<file path="config.mk">
export PLATFORM = asap7
export DESIGN_NAME = fpmul_pipe
export DESIGN_NICKNAME = d
export VERILOG_FILES = /design/src/rtl/fpmul_pipe.sv
export SDC_FILE = /design/constraint.sdc
export NUM_CORES = 2
export LEC_CHECK = 0
export BUFFER_PORTS_ARGS = -buffer_cell BUFx2_ASAP7_75t_R
export CAP_MARGIN = 20
export CORE_MARGIN = 1
export CORE_UTILIZATION = 25
export CORNER = TC
export CTS_CLUSTER_SIZE = 24
export DETAILED_ROUTE_END_ITERATION = 16
export PLACE_DENSITY = 0.41
export SKIP_LAST_GASP = 1
export SLEW_MARGIN = 20
export SYNTH_ARGS = -nofsm -noshare
export SYNTH_HDL_FRONTEND = slang
export SYNTH_SLANG_ARGS = --single-unit
</file>
<file path="constraint.sdc">
# times in ps, capacitances in fF
create_clock -name clk -period 1353 [get_ports clk]
set_clock_uncertainty 5 [all_clocks]
set_input_delay 270.6 -clock clk [delete_from_list [all_inputs] [get_ports clk]]
set_output_delay 270.6 -clock clk [all_outputs]
set_load 1 [all_outputs]
</file>
<file path="src/rtl/fpmul_pipe.sv">
// fpmul_pipe: 3-stage pipelined floating-point multiplier with a global-stall valid/ready handshake.
// Build option FPMUL_PIPE_RNE_EN selects round-to-nearest-even; without it the result is truncated.
module fpmul_pipe #(
  parameter  int EXP_W = 8,
  parameter  int MAN_W = 23,
  localparam int W     = EXP_W + MAN_W + 1
) (
  input  logic         clk,
  input  logic         rst_n,
  input  logic         in_valid,
  output logic         in_ready,
  input  logic [W-1:0] in_a,
  input  logic [W-1:0] in_b,
  output logic         out_valid,
  input  logic         out_ready,
  output logic [W-1:0] out_s,
  output logic [3:0]   out_flags
);
  localparam int STAGES = 3;
  localparam int EW2    = EXP_W + 2;
  localparam int MW1    = MAN_W + 1;
  localparam int PW     = 2 * MAN_W + 2;
  localparam logic signed [EW2-1:0] BIAS = EW2'((1 << (EXP_W - 1)) - 1);
  localparam logic signed [EW2-1:0] EMAX = EW2'((1 << EXP_W) - 1);

  typedef enum logic [1:0] {K_FIN, K_NAN, K_INF, K_ZERO} kind_e;

  typedef struct packed {
    logic                  sign;
    kind_e                 kind;
    logic                  inv;
    logic signed [EW2-1:0] exp;
    logic [MW1-1:0]        ma;
    logic [MW1-1:0]        mb;
  } s1_t;

  typedef struct packed {
    logic                  sign;
    kind_e                 kind;
    logic                  inv;
    logic signed [EW2-1:0] exp;
    logic [PW-1:0]         prod;
  } s2_t;

  logic [STAGES:1] vld_pipe_q;
  logic            advance;
  s1_t             s1_d, s1_q;
  s2_t             s2_d, s2_q;
  logic [W-1:0]    s_d, s_q;
  logic [3:0]      f_d, f_q;

  assign advance   = ~vld_pipe_q[STAGES] | out_ready;
  assign in_ready  = advance;
  assign out_valid = vld_pipe_q[STAGES];
  assign out_s     = s_q;
  assign out_flags = f_q;

  // Stage 1: unpack and classify; subnormals read as zero because exp==0.
  logic             sa, sb, za, zb, ia, ib, na, nb;
  logic [EXP_W-1:0] ea, eb;
  logic [MAN_W-1:0] fa, fb;

  assign {sa, ea, fa} = in_a;
  assign {sb, eb, fb} = in_b;
  assign za = (ea == '0);
  assign zb = (eb == '0);
  assign ia = (&ea) & (fa == '0);
  assign ib = (&eb) & (fb == '0);
  assign na = (&ea) & (fa != '0);
  assign nb = (&eb) & (fb != '0);

  always_comb begin
    s1_d      = '0;
    s1_d.sign = sa ^ sb;
    s1_d.inv  = (ia & zb) | (ib & za) | (na & ~fa[MAN_W-1]) | (nb & ~fb[MAN_W-1]);
    if (na | nb | (ia & zb) | (ib & za)) s1_d.kind = K_NAN;
    else if (ia | ib)                     s1_d.kind = K_INF;
    else if (za | zb)                     s1_d.kind = K_ZERO;
    else                                  s1_d.kind = K_FIN;
    s1_d.exp = $signed({2'b00, ea}) + $signed({2'b00, eb}) - BIAS;
    s1_d.ma  = {1'b1, fa};
    s1_d.mb  = {1'b1, fb};
  end

  // Stage 2: full-width mantissa product.
  always_comb begin
    s2_d.sign = s1_q.sign;
    s2_d.kind = s1_q.kind;
    s2_d.inv  = s1_q.inv;
    s2_d.exp  = s1_q.exp;
    s2_d.prod = {{MW1{1'b0}}, s1_q.ma} * {{MW1{1'b0}}, s1_q.mb};
  end

  // Stage 3: normalize, round, range-check and pack.
  logic                  msb, g, st;
  logic [MAN_W-1:0]      frac_t, frac_f;
  logic signed [EW2-1:0] exp_n, exp_f;
`ifdef FPMUL_PIPE_RNE_EN
  logic                  inc, cout;
  logic [MAN_W-1:0]      frac_r;
`endif

  always_comb begin
    msb = s2_q.prod[PW-1];
    if (msb) begin
      frac_t = s2_q.prod[2*MAN_W:MAN_W+1];
      g      = s2_q.prod[MAN_W];
      st     = |s2_q.prod[MAN_W-1:0];
    end else begin
      frac_t = s2_q.prod[2*MAN_W-1:MAN_W];
      g      = s2_q.prod[MAN_W-1];
      st     = |s2_q.prod[MAN_W-2:0];
    end
    exp_n = s2_q.exp + $signed({{(EW2-1){1'b0}}, msb});
`ifdef FPMUL_PIPE_RNE_EN
    inc            = g & (st | frac_t[0]);
    {cout, frac_r} = {1'b0, frac_t} + {{MAN_W{1'b0}}, inc};
    frac_f         = cout ? '0 : frac_r;
    exp_f          = exp_n + $signed({{(EW2-1){1'b0}}, cout});
`else
    frac_f = frac_t;
    exp_f  = exp_n;
`endif
    s_d = '0;
    f_d = '0;
    case (s2_q.kind)
      K_NAN: begin
        s_d = {1'b0, {EXP_W{1'b1}}, 1'b1, {(MAN_W-1){1'b0}}};
        f_d = {s2_q.inv, 3'b000};
      end
      K_INF:  s_d = {s2_q.sign, {EXP_W{1'b1}}, {MAN_W{1'b0}}};
      K_ZERO: s_d = {s2_q.sign, {(W-1){1'b0}}};
      default: begin
        if (exp_f >= EMAX) begin
          s_d = {s2_q.sign, {EXP_W{1'b1}}, {MAN_W{1'b0}}};
          f_d = 4'b0101;
        end else if (exp_f[EW2-1] || exp_f == '0) begin
          s_d = {s2_q.sign, {(W-1){1'b0}}};
          f_d = 4'b0011;
        end else begin
          s_d = {s2_q.sign, exp_f[EXP_W-1:0], frac_f};
          f_d = {3'b000, g | st};
        end
      end
    endcase
  end

  always_ff @(posedge clk or negedge rst_n) begin
    if (!rst_n) begin
      vld_pipe_q <= '0;
      s1_q       <= '0;
      s2_q       <= '0;
      s_q        <= '0;
      f_q        <= '0;
    end else if (advance) begin
      vld_pipe_q <= {vld_pipe_q[STAGES-1:1], in_valid};
      if (in_valid)      s1_q <= s1_d;
      if (vld_pipe_q[1]) s2_q <= s2_d;
      if (vld_pipe_q[2]) begin
        s_q <= s_d;
        f_q <= f_d;
      end
    end
  end
endmodule
</file>
==> flow_summary.ini <==
[run_status]
status = finished, final reports clean

[floorplanning]
fp.dieArea_um2 = 1717
die_x_um = 41.44
ios = 106
core.rowCount = 145
core_area_um2 = 1541
die_y_um = 41.44
start_util_pct = 25.23

[cts]
clk_latency_ps = 89
tritoncts = built
numClockSinks = 162
h-tree-depth = 4
clkTransAtPathRegs_ps = 19
cts_root_buf = BUFx8
clock_path_buffers = 2
postCtsSetupBuffers = 0
cts.repair.resized = 0
cts_buffers = 17
postCtsHoldBufs = 0

[sta]
rsz0062_at_grt = false
min_period_ps = 1076
finalSetupTns_ps = 0
maxSlewHeadroom_pct = 23.86
slew_viol_final = 0
finalCritPeriodShare_pct = 79.53
fmax_mhz = 929.4
worstMarginPinSlew_ps = 243.7
setup_viol = 0
timing.final.hold_violations = 0

[drt]
route.m3.wl_um = 4581
top_layer_used = M7
drt_iter0_drc = 698
drt_pass1_iterations = 4
drtAntennaViolNets = 0
vias = 26250
drt_wl_total_um = 9910
vias_per_cell = 6.668
wl_m2_um = 4632
wl_m4_um = 586
routedWlPerCell_um = 2.518
drc = 0

[setup_path]
arrival_ps = 1137
path_cells = BUFx3 > NOR2x1 > FAx1 > INVx1 > FAx1 > INVx1 > FAx1 > INVx1 > FAx1 > INVx1 > FAx1 > INVx1 > FAx1 > INVx1 > FAx1 > XNOR2x2 > OR4x1 > OR3x1 > OA21x2 > OA211x2 > OA21x2 > XNOR2x2 > AO21x1
path_delay_family = adder cells
path_buf_inv = 7
critPathSlowestCell = FAx1
cp_max_fo = 16
crit_top_cell = FAx1
crit_type = reg2reg
startpoint_type = register
slowest_delay_ps = 122
cp.required_ps = 1414
worst_setup_path_end_kind = register

[cells_and_area]
final_common_cell = INVx1
stdcell_area_um2 = 415.6
syn_to_final_growth_pct = 6.861
final_cell_mix = INVx1 (883), NOR2x1 (634), FAx1 (480)
antennaDiodeCount = 0
nNetsFinal = 4109
drive_above_1_share_pct = 20.71

[placed_design]
place_congestion = 0.5741
dp_hpwl_um = 8197
postPlaceCellArea_um2 = 405.7
port_buffers = 105

[logic_synthesis]
yosys_register_bits = 162
syn_area_per_cell_um2 = 0.1143
ys_types = 43
ys_async_sr_fraction_pct = 100.0
syn-cell-area_um2 = 388.9
synth-seq-area-share_pct = 15.79
synth-main-ff-cell = DFFASRHQNx1
syn-instance-count = 3402
yosysWarnings = 1

[min_path]
hold_class = reg2reg

[global_route]
first_global_vias = 24750
overflow = 0
grt_max_degree = 95
grt_pass1_wl_um = 15210
grt.total_usage_pct = 7.121

[run]
maxCapViolations = 0
path summary, 6_finish.rpt:
| path | endpoint | slack, ps | startpoint | cells past startpoint |
|---|---|---|---|---|
| worst max-delay path | s2_q[35]$_DFFE_PN0P_ | 277 | s1_q[19]$_DFFE_PN0P_ | 23 |
| worst min-delay path | s2_q[0]$_DFFE_PN0P_ | 52 | s2_q[0]$_DFFE_PN0P_ | 1 |
| worst max register to register | s2_q[35]$_DFFE_PN0P_ | 277 | s1_q[19]$_DFFE_PN0P_ | 23 |
| worst min register to register | s2_q[0]$_DFFE_PN0P_ | 52 | s2_q[0]$_DFFE_PN0P_ | 1 |
| max in group asynchronous | s1_q[42]$_DFFE_PN0P_ | 1010 | rst_n | 3 |
| min in group asynchronous | s1_q[54]$_DFFE_PN0P_ | 199 | rst_n | 2 |
cells in the mapped netlist, types with 3 or more instances:
cell type	n	area, um^2
XOR2x2	87	13.95
AO21x1	88	7.698
NAND3x1	8	1.283
AOI21x1	37	4.316
AND4x1	15	1.531
MAJx2	38	4.986
OR4x1	39	3.980
OAI21x1	23	2.683
AOI211x1	6	1.050
NOR3x1	5	0.8019
AO221x1	7	1.021
FAx1	480	97.98
BUFx2	190	13.85
NOR2x1	634	55.46
OA31x2	3	0.6561
AOI22x1	3	0.4374
AND5x1	7	0.8165
AO32x1	27	3.149
NAND2x1	118	10.32
OR5x1	9	1.050
OA211x2	21	2.449
INVx1	883	38.62
OA21x2	70	7.144
AND2x2	57	4.986
OR3x1	50	4.374
OR2x2	91	7.961
AND3x1	58	5.074
XNOR2x2	140	22.45
OA22x2	19	2.770
AO22x1	7	0.9185
DFFASRHQNx1	162	61.41
AO31x2	4	0.9331
stage by stage:
stage / hold slack (ps) / utilization [%] / setup WS [ps] / std cells
after floorplan: 48.92 / - / 372.8 / 3563
after global placement: 52.13 / 26.32 / 268.3 / 3901
after detailed placement: 51.36 / 26.32 / 267.7 / 3901
after CTS: 52.03 / 26.89 / 263.5 / 3932
after global routing: 53.87 / 26.96 / 207.8 / 3936
final: 51.66 / 26.96 / 277.0 / 3936
per-layer routing:
layer  vias to the layer above  GRT usage [%]
M1                        9125              -
M2                       15960          19.45
M3                        1073          13.26
M4                          81          1.200
M5                           3         0.8237
M6                           2        0.01809
M7                           -        0.05492
sequential cells by signal, summed over array words and instances, names as in the netlist:
signal and cells:
s1_q 61, out_flags 4, out_s 32, vld_pipe_q 3
msb 1, s2_q 61
cell type report:
type	count	area, um^2
fillers	7497	1126
multi-input cells	2164	274.7
flip-flops and latches	162	61.41
inverters	883	38.62
repair buffers	171	14.46
well taps	363	10.59
tie cells	162	7.086
clock buffers	18	5.511
clock inverters	13	3.222
logic make-up (layout without fill, tap and decap cells):
kind of cell	after synthesis	after routing	synth area share, %
and+or+nand+nor	1095	1095	25.30
AOI/OAI and AO/OA	323	323	9.448
adders and majority gates	518	518	26.48
DFF	162	162	15.79
other	1	162	0.01125
buffers and inverters	1075	1085	13.57
xor gates and xnor gates	228	228	9.407
Power is left out: the tool's default activity adds up to more than one toggle a clock period on the data nets, which glitch-free logic cannot reach.
